### src/rtl/wts_i2s_tx_pkg.sv
// Shared constants, types and sample conversion for the wave table I2S transmitter.
package wts_i2s_pkg;

  localparam int unsigned FRAME_BITS = 64;
  localparam int unsigned SLOT_BITS  = 32;
  localparam int unsigned DATA_BITS  = 16;
  localparam int unsigned IN_BITS    = 12;

  typedef logic [$clog2(FRAME_BITS)-1:0] bit_idx_t;
  typedef logic [DATA_BITS-1:0]          sample_t;
  typedef logic [IN_BITS-1:0]            raw_t;

  localparam bit_idx_t LATCH_BIT     = bit_idx_t'(63);
  localparam bit_idx_t RIGHT_START   = bit_idx_t'(32);
  localparam bit_idx_t LEFT_END      = bit_idx_t'(DATA_BITS);
  localparam bit_idx_t RIGHT_END     = RIGHT_START + LEFT_END;
  localparam bit_idx_t LRCK_HI_FIRST = RIGHT_START - bit_idx_t'(1);

  typedef enum logic [1:0] {
    REG_LEFT,
    REG_RIGHT,
    REG_PAD
  } region_e;

  function automatic region_e region_of(bit_idx_t n);
    if (n < LEFT_END)                         return REG_LEFT;
    else if (n >= RIGHT_START && n < RIGHT_END) return REG_RIGHT;
    else                                      return REG_PAD;
  endfunction

  // Offset binary to left-justified two's complement: flip the MSB, pad the LSBs.
  function automatic sample_t conv(raw_t s);
    return {~s[IN_BITS-1], s[IN_BITS-2:0], {(DATA_BITS-IN_BITS){1'b0}}};
  endfunction

endpackage

### src/rtl/wts_i2s_tx_if.sv
// Sample-side bus between the cartridge top and the I2S transmitter.
interface wts_i2s_tx_if
  import wts_i2s_pkg::*;
();

  raw_t left_in;
  raw_t right_in;
  logic mute;
  logic frame_req;

  modport master (output left_in, output right_in, output mute, input frame_req);
  modport slave  (input left_in, input right_in, input mute, output frame_req);

endinterface

### src/rtl/wts_i2s_tx_clkgen.sv
// BCLK divider and frame bit counter; fall/rise strobe the clk edge on which bclk toggles.
module wts_i2s_clkgen
  import wts_i2s_pkg::*;
#(
  parameter int unsigned BCLK_DIV = 4
) (
  input  logic     clk,
  input  logic     slot_nreset,
  output logic     bclk_o,
  output logic     fall_o,
  output bit_idx_t bit_nxt_o
);

  localparam int unsigned DW = (BCLK_DIV > 2) ? $clog2(BCLK_DIV) : 1;
  localparam logic [DW-1:0] TC = DW'(BCLK_DIV - 1);

  logic [DW-1:0] div_cnt_q, div_cnt_d;
  logic          bclk_q, bclk_d;
  bit_idx_t      bit_cnt_q, bit_cnt_d;
  logic          tc, rise, fall;

  always_comb begin
    tc        = (div_cnt_q == TC);
    rise      = tc && !bclk_q;
    fall      = tc && bclk_q;
    div_cnt_d = tc ? '0 : div_cnt_q + 1'b1;
    bclk_d    = bclk_q;
    bit_cnt_d = bit_cnt_q;
    if (rise) bclk_d = 1'b1;
    if (fall) begin
      bclk_d    = 1'b0;
      bit_cnt_d = bit_cnt_q + 1'b1;
    end
  end

  always_ff @(posedge clk or negedge slot_nreset) begin
    if (!slot_nreset) begin
      div_cnt_q <= '0;
      bclk_q    <= 1'b0;
      bit_cnt_q <= LATCH_BIT;
    end else begin
      div_cnt_q <= div_cnt_d;
      bclk_q    <= bclk_d;
      bit_cnt_q <= bit_cnt_d;
    end
  end

  assign bclk_o    = bclk_q;
  assign fall_o    = fall;
  assign bit_nxt_o = bit_cnt_q + 1'b1;

endmodule

### src/rtl/wts_i2s_tx.sv
// I2S transmitter: latches both channels once per frame and shifts them out MSB first.
module wts_i2s_tx
  import wts_i2s_pkg::*;
#(
  parameter int unsigned BCLK_DIV = 4
) (
  input  logic         clk,
  input  logic         slot_nreset,
  wts_i2s_tx_if.slave  src,
  output logic         i2s_bclk,
  output logic         i2s_lrck,
  output logic         i2s_sdata
);

  logic     fall;
  bit_idx_t bit_nxt;
  logic     enter_latch;

  sample_t hold_l_q, hold_l_d, hold_r_q, hold_r_d;
  sample_t sr_l_q, sr_l_d, sr_r_q, sr_r_d;
  logic    lrck_q, lrck_d, sdata_q, sdata_d, frame_req_q, frame_req_d;

  wts_i2s_clkgen #(.BCLK_DIV(BCLK_DIV)) u_clkgen (
    .clk         (clk),
    .slot_nreset (slot_nreset),
    .bclk_o      (i2s_bclk),
    .fall_o      (fall),
    .bit_nxt_o   (bit_nxt)
  );

  assign enter_latch = fall && (bit_nxt == LATCH_BIT);

  // Everything below is keyed on the bit index being entered at this bclk fall.
  always_comb begin
    hold_l_d    = hold_l_q;
    hold_r_d    = hold_r_q;
    sr_l_d      = sr_l_q;
    sr_r_d      = sr_r_q;
    lrck_d      = lrck_q;
    sdata_d     = sdata_q;
    frame_req_d = enter_latch;
    if (enter_latch) begin
      hold_l_d = src.mute ? '0 : conv(src.left_in);
      hold_r_d = src.mute ? '0 : conv(src.right_in);
    end
    if (fall) begin
      lrck_d  = (bit_nxt >= LRCK_HI_FIRST) && (bit_nxt < LATCH_BIT);
      sdata_d = 1'b0;
      unique case (region_of(bit_nxt))
        REG_LEFT: begin
          if (bit_nxt == '0) begin
            sr_l_d  = hold_l_q;
            sdata_d = hold_l_q[DATA_BITS-1];
          end else begin
            sdata_d = sr_l_q[DATA_BITS-2];
            sr_l_d  = {sr_l_q[DATA_BITS-2:0], 1'b0};
          end
        end
        REG_RIGHT: begin
          if (bit_nxt == RIGHT_START) begin
            sr_r_d  = hold_r_q;
            sdata_d = hold_r_q[DATA_BITS-1];
          end else begin
            sdata_d = sr_r_q[DATA_BITS-2];
            sr_r_d  = {sr_r_q[DATA_BITS-2:0], 1'b0};
          end
        end
        default: ;
      endcase
    end
  end

  always_ff @(posedge clk or negedge slot_nreset) begin
    if (!slot_nreset) begin
      hold_l_q    <= '0;
      hold_r_q    <= '0;
      sr_l_q      <= '0;
      sr_r_q      <= '0;
      lrck_q      <= 1'b0;
      sdata_q     <= 1'b0;
      frame_req_q <= 1'b0;
    end else begin
      hold_l_q    <= hold_l_d;
      hold_r_q    <= hold_r_d;
      sr_l_q      <= sr_l_d;
      sr_r_q      <= sr_r_d;
      lrck_q      <= lrck_d;
      sdata_q     <= sdata_d;
      frame_req_q <= frame_req_d;
    end
  end

  assign i2s_lrck      = lrck_q;
  assign i2s_sdata     = sdata_q;
  assign src.frame_req = frame_req_q;

endmodule

### src/flat_wrapper.sv
// flat-port wrapper written by rule: the top's interface ports become plain ports
module wts_i2s_tx_flat import wts_i2s_pkg::*;
#(
  parameter int unsigned BCLK_DIV = 4
)
  (clk, slot_nreset, i2s_bclk, i2s_lrck, i2s_sdata, src_left_in, src_right_in, src_mute, src_frame_req);
  wts_i2s_tx_if src_i ();
  input  logic clk;
  input  logic slot_nreset;
  output logic i2s_bclk;
  output logic i2s_lrck;
  output logic i2s_sdata;
  input wire logic [$bits(src_i.left_in)-1:0] src_left_in;
  input wire logic [$bits(src_i.right_in)-1:0] src_right_in;
  input wire logic [$bits(src_i.mute)-1:0] src_mute;
  output wire logic [$bits(src_i.frame_req)-1:0] src_frame_req;
  assign src_i.left_in = src_left_in;
  assign src_i.right_in = src_right_in;
  assign src_i.mute = src_mute;
  assign src_frame_req = src_i.frame_req;
  wts_i2s_tx #(.BCLK_DIV(BCLK_DIV)) u_core (.clk(clk), .slot_nreset(slot_nreset), .src(src_i), .i2s_bclk(i2s_bclk), .i2s_lrck(i2s_lrck), .i2s_sdata(i2s_sdata));
endmodule
### config.mk
export PLATFORM = asap7
export DESIGN_NAME = wts_i2s_tx_flat
export DESIGN_NICKNAME = d
export VERILOG_FILES = /design/src/rtl/wts_i2s_tx_pkg.sv /design/src/rtl/wts_i2s_tx_if.sv /design/src/rtl/wts_i2s_tx_clkgen.sv /design/src/rtl/wts_i2s_tx.sv /design/src/flat_wrapper.sv
export SDC_FILE = /design/constraint.sdc
export NUM_CORES = 1
export LEC_CHECK = 0
export ABC_AREA = 1
export BUFFER_PORTS_ARGS = -buffer_cell BUFx2_ASAP7_75t_R
export CORE_MARGIN = 1.2
export CORE_UTILIZATION = 55
export CORNER = TC
export DETAILED_ROUTE_END_ITERATION = 8
export GPL_TIMING_DRIVEN = 0
export MAX_ROUTING_LAYER = M5
export PLACE_DENSITY = 0.72
export SYNTH_ARGS = -nofsm -noshare
export SYNTH_HDL_FRONTEND = slang
export SYNTH_SLANG_ARGS = --single-unit
### constraint.sdc
# times in ps, capacitances in fF
create_clock -name clk -period 360 [get_ports clk]
set_input_delay 54 -clock clk [delete_from_list [all_inputs] [get_ports clk]]
set_output_delay 54 -clock clk [all_outputs]
set_load 1 [all_outputs]
### asap7_excerpts/config.mk
# From asap7/config.mk (excerpt)
# The design's config.mk overrides what is set with ?=.
export DONT_USE_CELLS          = *x1p*_ASAP7* *xp*_ASAP7*
export DONT_USE_CELLS          += SDF* ICG*
export PLACE_DENSITY ?= 0.60
export MIN_ROUTING_LAYER       ?= M2
export MIN_CLK_ROUTING_LAYER   ?= M4
export MAX_ROUTING_LAYER       ?= M7
### asap7_excerpts/tech.lef
# From asap7/lef/asap7_tech_1x_201209.lef (excerpt)
LAYER M1
  TYPE ROUTING ;
  DIRECTION VERTICAL ;
  PITCH 0.036 ;
  WIDTH 0.018 ;
END M1
LAYER M2
  TYPE ROUTING ;
  DIRECTION HORIZONTAL ;
  WIDTH 0.018 ;
  PITCH 0.045 0.036 ;
END M2
LAYER M3
  TYPE ROUTING ;
  DIRECTION VERTICAL ;
  PITCH 0.036 ;
  WIDTH 0.018 ;
END M3
LAYER M4
  TYPE ROUTING ;
  DIRECTION HORIZONTAL ;
  PITCH 0.048 ;
  WIDTH 0.024 ;
END M4
LAYER M5
  TYPE ROUTING ;
  DIRECTION VERTICAL ;
  PITCH 0.048 ;
  WIDTH 0.024 ;
END M5
LAYER M6
  TYPE ROUTING ;
  DIRECTION HORIZONTAL ;
  PITCH 0.064 ;
  WIDTH 0.032 ;
END M6
LAYER M7
  TYPE ROUTING ;
  DIRECTION VERTICAL ;
  PITCH 0.064 ;
  WIDTH 0.032 ;
  TYPE ROUTING ;
  DIRECTION VERTICAL ;
END M7
# From asap7/lef/asap7sc7p5t_28_R_1x_220121a.lef (excerpt)
SITE asap7sc7p5t
  CLASS CORE ;
  SIZE 0.054 BY 0.270 ;
END asap7sc7p5t
### asap7_excerpts/setRC.tcl
# From asap7/setRC.tcl (excerpt)
# kohm/um and fF/um, for estimates until the routed wires are extracted.
set_layer_rc -layer M2 -resistance 4.62311E-02 -capacitance 1.84542E-01
set_layer_rc -layer M3 -resistance 3.63251E-02 -capacitance 1.53955E-01
set_layer_rc -layer M4 -resistance 2.03083E-02 -capacitance 1.89434E-01
set_layer_rc -layer M5 -resistance 1.93005E-02 -capacitance 1.71593E-01
set_layer_rc -layer M6 -resistance 1.18619E-02 -capacitance 1.76146E-01
set_layer_rc -layer M7 -resistance 1.25311E-02 -capacitance 1.47030E-01
set_wire_rc -signal -resistance 3.23151E-02 -capacitance 1.73323E-01
set_wire_rc -clock -resistance 5.13971E-02 -capacitance 1.44549E-01
### asap7_excerpts/cells.lib
/* Excerpt of the cell library that the flow read, with its values unchanged. It holds, for a
   selection of cell families, the type with the most instances after synthesis. Some cells of the
   worst setup path after layout are included. Delay tables are given for some arcs of that path,
   cut to the rows and columns near its slews and loads. Where several tables fit an arc's edges,
   the slowest sets its delay; tables that set no delay on this path are left out. All files have
   the units and conditions of the first. Everything else is left out. */
/* asap7/lib/NLDM/asap7sc7p5t_INVBUF_RVT_TT_nldm_220122.lib.gz */
library (asap7sc7p5t_INVBUF_RVT_TT_nldm_211120) {
  delay_model : table_lookup;
  capacitive_load_unit (1,ff);
  leakage_power_unit : "1pW";
  time_unit : "1ps";
  voltage_unit : "1V";
  nom_temperature : 25;
  nom_voltage : 0.7;
  operating_conditions (PVT_0P7V_25C) {
    process : 1;
    temperature : 25;
    voltage : 0.7;
  }
  lu_table_template (delay_template_7x7_x1) {
    variable_1 : input_net_transition;
    variable_2 : total_output_net_capacitance;
  }
  cell (INVx1_ASAP7_75t_R) {
    area : 0.04374;
    leakage_power () {
      value : 51.1588;
    }
    pin (Y) {
      direction : output;
      function : "!A";
    }
    pin (A) {
      direction : input;
      capacitance : 0.619928;
      rise_capacitance : 0.619928;
      fall_capacitance : 0.619647;
    }
  }
  cell (INVx2_ASAP7_75t_R) {
    area : 0.05832;
    pin (Y) {
      direction : output;
      function : "!A";
      timing () {
        related_pin : "A";
        timing_sense : negative_unate;
        timing_type : combinational;
        cell_fall (delay_template_7x7_x1) {
          index_1 ("20, 40, 80");
          index_2 ("5.76, 11.52");
          values ( \
            "18.1067, 27.4291", \
            "24.2315, 34.7631", \
            "32.6405, 46.77" \
          );
        }
      }
    }
    pin (A) {
      direction : input;
      capacitance : 1.19281;
      rise_capacitance : 1.19281;
      fall_capacitance : 1.19161;
    }
  }
}
/* asap7/lib/NLDM/asap7sc7p5t_OA_RVT_TT_nldm_211120.lib.gz */
library (asap7sc7p5t_OA_RVT_TT_nldm_211120) {
  lu_table_template (delay_template_7x7_x1) {
    variable_1 : input_net_transition;
    variable_2 : total_output_net_capacitance;
  }
  cell (OAI21x1_ASAP7_75t_R) {
    area : 0.11664;
    leakage_power () {
      value : 140.085;
    }
    pin (Y) {
      direction : output;
      function : "(!A1 * !A2) + (!B)";
      timing () {
        related_pin : "B";
        timing_sense : negative_unate;
        timing_type : combinational;
        when : "(!A1 * A2)";
        cell_rise (delay_template_7x7_x1) {
          index_1 ("10, 20");
          index_2 ("0.72, 1.44");
          values ( \
            "7.60253, 9.22537", \
            "10.0604, 12.2765" \
          );
        }
      }
    }
    pin (A1) {
      direction : input;
      capacitance : 1.1124;
      rise_capacitance : 1.1124;
      fall_capacitance : 1.09705;
    }
    pin (A2) {
      direction : input;
      capacitance : 0.952497;
      rise_capacitance : 0.952497;
      fall_capacitance : 0.952422;
    }
    pin (B) {
      direction : input;
      capacitance : 1.25069;
      rise_capacitance : 1.24855;
      fall_capacitance : 1.25069;
    }
  }
}
/* asap7/lib/NLDM/asap7sc7p5t_SEQ_RVT_TT_nldm_220123.lib */
library (asap7sc7p5t_SEQ_RVT_TT_nldm_220123) {
  lu_table_template (delay_template_7x7) {
    variable_1 : input_net_transition;
    variable_2 : total_output_net_capacitance;
  }
  cell (DFFASRHQNx1_ASAP7_75t_R) {
    area : 0.37908;
    leakage_power () {
      value : 288.555;
    }
    pin (QN) {
      direction : output;
      function : "IQN";
      timing () {
        related_pin : "CLK";
        timing_sense : non_unate;
        timing_type : rising_edge;
        cell_rise (delay_template_7x7) {
          index_1 ("20, 40");
          index_2 ("1.44, 2.88, 5.76");
          values ( \
            "61.5683, 70.0939, 84.197", \
            "67.1315, 75.668, 89.7751" \
          );
        }
      }
    }
    pin (CLK) {
      direction : input;
      capacitance : 0.462899;
      rise_capacitance : 0.462899;
      fall_capacitance : 0.461096;
    }
    pin (D) {
      direction : input;
      capacitance : 0.561679;
      rise_capacitance : 0.561679;
      fall_capacitance : 0.558755;
    }
    pin (RESETN) {
      direction : input;
      capacitance : 0.73979;
      rise_capacitance : 0.73979;
      fall_capacitance : 0.737324;
    }
    pin (SETN) {
      direction : input;
      capacitance : 1.07945;
      rise_capacitance : 1.07724;
      fall_capacitance : 1.07945;
    }
    ff (IQN,IQNN) {
      clear : "!SETN";
      clocked_on : "CLK";
      next_state : "!D";
      preset : "!RESETN";
    }
  }
}
/* asap7/lib/NLDM/asap7sc7p5t_SIMPLE_RVT_TT_nldm_211120.lib.gz */
library (asap7sc7p5t_SIMPLE_RVT_TT_nldm_211120) {
  lu_table_template (delay_template_7x7_x1) {
    variable_1 : input_net_transition;
    variable_2 : total_output_net_capacitance;
  }
  cell (NAND2x2_ASAP7_75t_R) {
    area : 0.1458;
    pin (Y) {
      direction : output;
      function : "(!A) + (!B)";
      timing () {
        related_pin : "B";
        timing_sense : negative_unate;
        timing_type : combinational;
        cell_fall (delay_template_7x7_x1) {
          index_1 ("40, 80");
          index_2 ("2.88, 5.76, 11.52");
          values ( \
            "17.0663, 23.338, 32.9277", \
            "21.5632, 30.1308, 43.3229" \
          );
        }
      }
    }
    pin (A) {
      direction : input;
      capacitance : 1.92205;
      rise_capacitance : 1.92205;
      fall_capacitance : 1.84754;
    }
    pin (B) {
      direction : input;
      capacitance : 2.03952;
      rise_capacitance : 2.03814;
      fall_capacitance : 2.03952;
    }
  }
}
After elaboration in Yosys (flattened, before gate mapping)
Cells that the tools add are included.

Bits of input ports: 27. Word-level logic and storage cells: 47. Register bits: 74. Output and inout bits: 4.

Order comparisons: 5. Add/subtract/negate cells: 2. Mux-type cells: 13. Bitwise gates (word level): 2. Equal/unequal tests: 4. Reduce and logical (&&, ||, !) cells: 11.

Operator list (number): 2-to-1 mux 16 bit (2); 2-to-1 mux 15 bit (2); == test 6 bit (second input constant) (2); less-than comparator 6 bit (second input constant) (2); 2-to-1 mux 2 bit (4); adder 6 x 1 -> 6 bit (second input constant) (1); greater-or-equal comparator 6 x 5 -> 1 bit (second input constant) (1); greater-or-equal comparator 6 bit (second input constant) (1); logical NOT 6 bit (1); less-than comparator 6 x 5 -> 1 bit (second input constant) (1); logical AND 1 bit (5); 2-to-1 mux 1 bit (4); AND reduction 2 bit (2); adder 2 x 1 -> 2 bit (second input constant) (1); == test 2 x 1 -> 1 bit (second input constant) (1); == test 2 bit (second input constant) (1); logical NOT 2 bit (1); NOT 1 bit (2); case mux 1 bit (2 select lines) (1); nonzero test 2 bit (1); logical NOT 1 bit (1).

Depth between registers and ports, before layout
Depth in word-level cells: 8. Mapped depth: 8. Depth with buffers taken out: 8.

Modules after synthesis
Synthesis repeated with hierarchy kept, for this count alone.

Cell total of the unflattened synthesis: 327. Area total of the unflattened synthesis: 49.062 um2.

By module, submodules not included: wts_i2s_tx (area each 41.757 um2, times used 1, cells each 283, sequential area each 18.575 um2); wts_i2s_clkgen (area each 7.305 um2, times used 1, cells each 44, sequential area each 3.412 um2).

Worst setup path before layout
OpenSTA, ideal clock, no wires.

Path kind: register -> register. Start: reg u_core.u_clkgen.bit_cnt_q[0]. End: reg u_core.sr_l_q[10]. Arrival: 242.3 ps. Buffers on the path: 1. Clock period less this slack: 269.0 ps. Cell stages (with the launch flop): 8. Slack: 91.0 ps. Library setup time: 26.7 ps. Data required time: 333.3 ps. Path through: DFFASRHQNx1 -> NOR3x1 -> NAND3x2 -> NAND2x2 -> INVx2 -> BUFx2 -> OAI21x1 -> OAI21x1.

Cells in the longest elaborated chain, start to end: 8. Elaborated cells on any way between the ends: 12. Those cells by class: add/sub (1); order compare (3); mux (4); reduce/logical (4).

RTL lines: start, declared (line wts_i2s_tx_clkgen.sv:19) `bit_idx_t bit_cnt_q, bit_cnt_d;`; start signal, assigned (line wts_i2s_tx_clkgen.sv:44) `bit_cnt_q <= bit_cnt_d;`; adder 6 x 1 -> 6 bit * (line wts_i2s_tx_clkgen.sv:50) `assign bit_nxt_o = bit_cnt_q + 1'b1;`; greater-or-equal comparator 6 bit / less-than comparator 6 bit (equally long branches) (line wts_i2s_tx_pkg.sv:27) `else if (n >= RIGHT_START && n < RIGHT_END) return REG_RIGHT;`; logical AND 1 bit (line wts_i2s_tx_pkg.sv:27); 2-to-1 mux 2 bit (line wts_i2s_tx_pkg.sv:27); 2-to-1 mux 2 bit (line wts_i2s_tx_pkg.sv:26) `if (n < LEFT_END) return REG_LEFT;`; 2-to-1 mux 2 bit (line wts_i2s_tx.sv:46) `if (fall) begin`; logical NOT 2 bit (line wts_i2s_tx.sv:49) `unique case (region_of(bit_nxt))`; AND reduction 2 bit (no line); end signal, assigned (line wts_i2s_tx.sv:85) `sr_l_q <= sr_l_d;`; end, declared (line wts_i2s_tx.sv:20) `sample_t sr_l_q, sr_l_d, sr_r_q, sr_r_d;`.

Mark *: on every way between the ends. The rest lies on a longest branch, timed or not. The select of a mux whose other input is x is not followed. A chain may end at the register's enable or synchronous reset.

Final worst setup path
Start: reg u_core.u_clkgen.bit_cnt_q[5]. End: reg u_core.sr_l_q[6].

The elaborated chain is that of the path after synthesis.

The excerpt's cells in the synthesized netlist
Instances and area: OAI21x1 (number 106, area of all instances 12.364 um2); DFFASRHQNx1 (number 58, area of all instances 21.987 um2); INVx1 (number 54, area of all instances 2.362 um2); INVx2 (number 5, area of all instances 0.292 um2); NAND2x2 (number 3, area of all instances 0.437 um2); types not in the excerpt (21) (number 111, area of all instances 10.716 um2); all cells (number 337, area of all instances 48.158 um2).

Slew, load and delay along the final worst setup path
Loads are pin plus wire capacitance. Wire resistance can move a delay away from a plain table lookup.

Path kind: register -> register. Launch clock arrival: 59.3 ps.

Arcs: DFFASRHQNx1 (arc CLK to QN, transitions rise to rise, input wire delay 0.0 ps, input transition 27.0 ps, fanout 4, load 5.03 fF, arc delay 82.2 ps); INVx2 (arc A to Y, transitions rise to fall, input wire delay 0.7 ps, input transition 59.7 ps, fanout 5, load 7.58 fF, arc delay 31.9 ps); NAND3x2 (arc B to Y, transitions fall to rise, input wire delay 0.8 ps, input transition 40.0 ps, fanout 6, load 7.33 fF, arc delay 36.8 ps); NAND2x2 (arc B to Y, transitions rise to fall, input wire delay 1.1 ps, input transition 48.7 ps, fanout 4, load 5.47 fF, arc delay 23.8 ps); INVx2 (arc A to Y, transitions fall to rise, input wire delay 0.6 ps, input transition 29.9 ps, fanout 4, load 4.87 fF, arc delay 21.7 ps); BUFx2 (arc A to Y, transitions rise to rise, input wire delay 1.0 ps, input transition 29.3 ps, fanout 10, load 11.00 fF, arc delay 43.8 ps); OAI21x1 (arc A2 to Y, transitions rise to fall, input wire delay 1.3 ps, input transition 54.8 ps, fanout 1, load 1.29 fF, arc delay 18.0 ps); OAI21x1 (arc B to Y, transitions fall to rise, input wire delay 0.1 ps, input transition 19.9 ps, fanout 1, load 0.70 fF, arc delay 10.0 ps).

Arrival: 333.3 ps. Data required time: 400.2 ps. Slack: 66.9 ps.

==> metrics.md <==
| Metric | Value |
|---|---|
| Routed vias | `3094` |
| Top-count cell post-synth | `OAI21x1` |
| Antenna viol nets, final | `0` |
| Post-DP HPWL | `600 microns` |
| Core area | `85.3 sq um` |
| CTS buffer count | `9` |
| Fraction of the mapped netlist area in compound gates | `28.5%` |
| Crit Path Max Fanout | `10` |
| Worst-Skew Late Latency | `61 ps` |
| Global-route wire length before repair | `1400 microns` |
| Rows | `34` |
| Adder-Cell Fraction of Synth Area | `0%` |
| Final Hold Viols | `0` |
| Slew Viols, Final | `0` |
| Gate count after technology mapping | `337` |
| Longest Clk Path Bufs | `2` |
| Syn avg cell area | `0.143 sq um` |
| Seq/Total Area, Yosys | `45.7%` |
| Xor-xnor portion of the synthesized cell area | `2.33%` |
| Area grow syn2layout | `17.3%` |
| Share of layout cells above drive strength 1 | `20.2%` |
| R2r startpoint | `u_core.u_clkgen.bit_cnt_q[5]` |
| # port buffers | `30` |
| Internal cell power | `0.000212 W` |
| Crit path arrival time | `333 ps` |
| Tcrit/Tclk final | `81.4%` |
| Area after DPL | `54.8 sq um` |
| Post-Synthesis Cell Area | `48.2 sq um` |
| P_sw | `0.0000801 W` |
| Yosys cell types | `26` |
| Relative slew slack | `12.9%` |
| CP Capture Type | `flip-flop` |
| Final Util | `66.2%` |
| LEAKAGE | `43.4 nW` |
| CTS H-tree depth | `3` |
| TritonCTS clock tree | `done` |
| Top cells by count, synth | `106 x OAI21x1, 58 x DFFASRHQNx1, 54 x INVx1, 40 x NAND2x1, 15 x NOR2x1` |
| Largest family of logic cells by synthesized area | `compound AO/OA/AOI/OAI gates` |
| Setup TNS | `0 ps` |
| CP max stage delay | `82 ps` |
| Sw frac | `27.4%` |
| IO Count | `31` |
| Detailed-route DRC error count | `0` |
| Highest routed layer | `M5` |
| Die Wd | `11.8 microns` |
| DRT Wirelength | `801 microns` |
| Status | `complete, no violations` |
| Synth top area share | `45.7%` |
| M3 WL | `380 microns` |
| Pre-CTS WS | `68.4 ps` |
| Clock transition at the registers of the reported paths | `31 ps` |
| Worst EP required | `400 ps` |
| Gr usage total | `10.2%` |
| Vias/cell | `6.09` |
| Leading area contributor after synthesis | `DFFASRHQNx1` |
| Comb power frac | `6.6%` |
| M4 wire length | `49 microns` |
| Die height | `11.8 microns` |
| PnR worst setup slack | `66.9 ps` |
| 1st-iter DRT viols | `91` |
| CP Launch Point | `u_core.u_clkgen.bit_cnt_q[5]` |
| GPL Wtd Cong | `0.588` |
| Post-CTS sizing | `0` |
| Hold Crit Start | `src_left_in[5]` |
| Slowest-stage cell, CP | `DFFASRHQNx1` |
| Clock power frac | `49.0%` |
| Post-route cell area | `56.5 sq um` |
| Initial core utilization | `56.5%` |
| FILL cells | `492` |
| Slew @ Worst Pin | `279 ps` |
| Max cap viols | `0` |
| Peak supply drop | `1.61 mV` |
| Fmax | `3.41 GHz` |
| Clock Skew | `5.72 ps` |
| Root Buffer | `BUFx2` |
| CTS Sinks | `58` |
| Flop and latch count out of synthesis | `58` |
| Postcts setup bufs | `0` |
| RSZ-0062 raised after global routing | `false` |
| Post-CTS Hold Fix Bufs | `0` |
| Post-synthesis simple-gate area fraction | `14.9%` |
| Inserted Diodes | `0` |
| WL M2 | `339 microns` |
| Vias in the first global route | `2971` |
| Final net count | `462` |
| Drt first pass iters | `3` |
| Pwr per Cell Area | `5180 nW/um^2` |
| Final setup violation count | `0` |
| Ys flop type | `DFFASRHQNx1` |
| Startpoint class of the critical path | `flip-flop` |
| Clock period minus worst slack | `293 ps` |
| Hold Worst Slack | `9.68 ps` |
| Ys async rst share | `100%` |
| Die area | `138 sq um` |
| Gr ovfl total | `0` |
| Reg power frac | `44.4%` |
| Hold crit path type | `primary input to flip-flop` |
| Yosys warns | `1` |
| Worst path cell trace | `INVx2, NAND3x2, NAND2x2, INVx2, BUFx2, OAI21x1, OAI21x1` |
| Largest net degree at the start of global routing | `59` |
| Critical path class | `flip-flop to flip-flop` |
| Synth area leaders | `DFFASRHQNx1 46%, OAI21x1 26%, NAND2x1 7.3%, INVx1 4.9%, NOR2x1 2.7%` |
| Drt wl/cell | `1.58 microns` |
## routing by layer
layer / GRT usage, % / vias up
M2: 19.2 / 1724
M1: - / 1203
M4: 1.86 / 32
M3: 14.7 / 135
M7: - / -
M6: - / 0
M5: 2.77 / 0
## critical path, delay by kind of cell (launching register included)
| kind | cells | cell delay [ps] |
|---|---|---|
| compound gates | 2 | 28 |
| buf+inv | 3 | 97 |
| flops | 1 | 82 |
| simple gates | 2 | 61 |
## placed cells by master (no fill, tap or decap)
master / n
AND3x1: 2
OAI21x1: 106
BUFx8: 1
BUFx2: 50
AOI21x1: 2
NAND2x2: 3
AND2x4: 1
TIEHIx1: 58
OR4x1: 1
AO21x1: 12
NOR2x2: 4
INVx4: 1
NOR2x1: 15
NAND3x2: 1
OA21x2: 1
AND2x2: 1
INVx1: 54
INVx3: 1
OR3x1: 1
BUFx3: 8
BUFx10: 3
AND4x1: 1
OR2x2: 2
XOR2x2: 7
NAND2x1: 40
INVx2: 5
DFFASRHQNx1: 58
NOR3x1: 1
## state kept, by name (all words and copies together), names as in the netlist
signal and count:
u_core.u_clkgen.div_cnt_q 2, u_core.u_clkgen.bclk_o 1, u_core.u_clkgen.bit_cnt_q 6, u_core.sr_l_q 11, u_core.hold_l_q 12, u_core.src.frame_req 1
u_core.i2s_lrck 1, u_core.i2s_sdata 1, u_core.hold_r_q 12, u_core.sr_r_q 11
## path summary, 6_finish.rpt
kind                                                 to  slack, ps  cells past startpoint
max reg2reg                            u_core.sr_l_q[6]         67                      7
min reg2reg                u_core.u_clkgen.div_cnt_q[0]         54                      0
max                                    u_core.sr_l_q[6]         67                      7
min in group asynchronous              u_core.sr_l_q[8]         33                      1
min                                  u_core.hold_l_q[9]         10                      3
max in group asynchronous  u_core.u_clkgen.bit_cnt_q[1]        205                      1
## metrics by stage
stage                     power [W]  instances
after global placement     0.000154        492
after global routing       0.000302        508
final                      0.000293        508
after floorplan            0.000144        394
after CTS                  0.000294        508
after detailed placement   0.000154        492
## logic make-up after synthesis
logic type / after synthesis
AND/OR/NAND/NOR: 73
XOR/XNOR: 7
other: 1
buffers and inverters: 77
AO/OA/AOI/OAI: 121
flip-flops: 58
## final cells by class
cell class / count / area (sq um) / area share (%)
multi-input combinational: 201 / 22.0 / 39.0
tap: 68 / 1.98 / 3.51
inverter: 61 / 2.81 / 4.98
sequential: 58 / 22.0 / 38.9
buffer: 16 / 1.28 / 2.27
clock buffer: 16 / 1.66 / 2.94
tie: 58 / 2.54 / 4.49
timing repair buffer: 30 / 2.19 / 3.87
## power groups by stage
stage                     clock network (W)   logic [W]  registers, W
after floorplan                           0  0.00000951      0.000134
after global placement                    0   0.0000192      0.000134
after detailed placement                  0   0.0000193      0.000134
after CTS                          0.000145   0.0000193      0.000130
after global routing               0.000151   0.0000209      0.000130
final                              0.000143   0.0000193      0.000130
No activity file was read; power rests on OpenSTA's default activity.
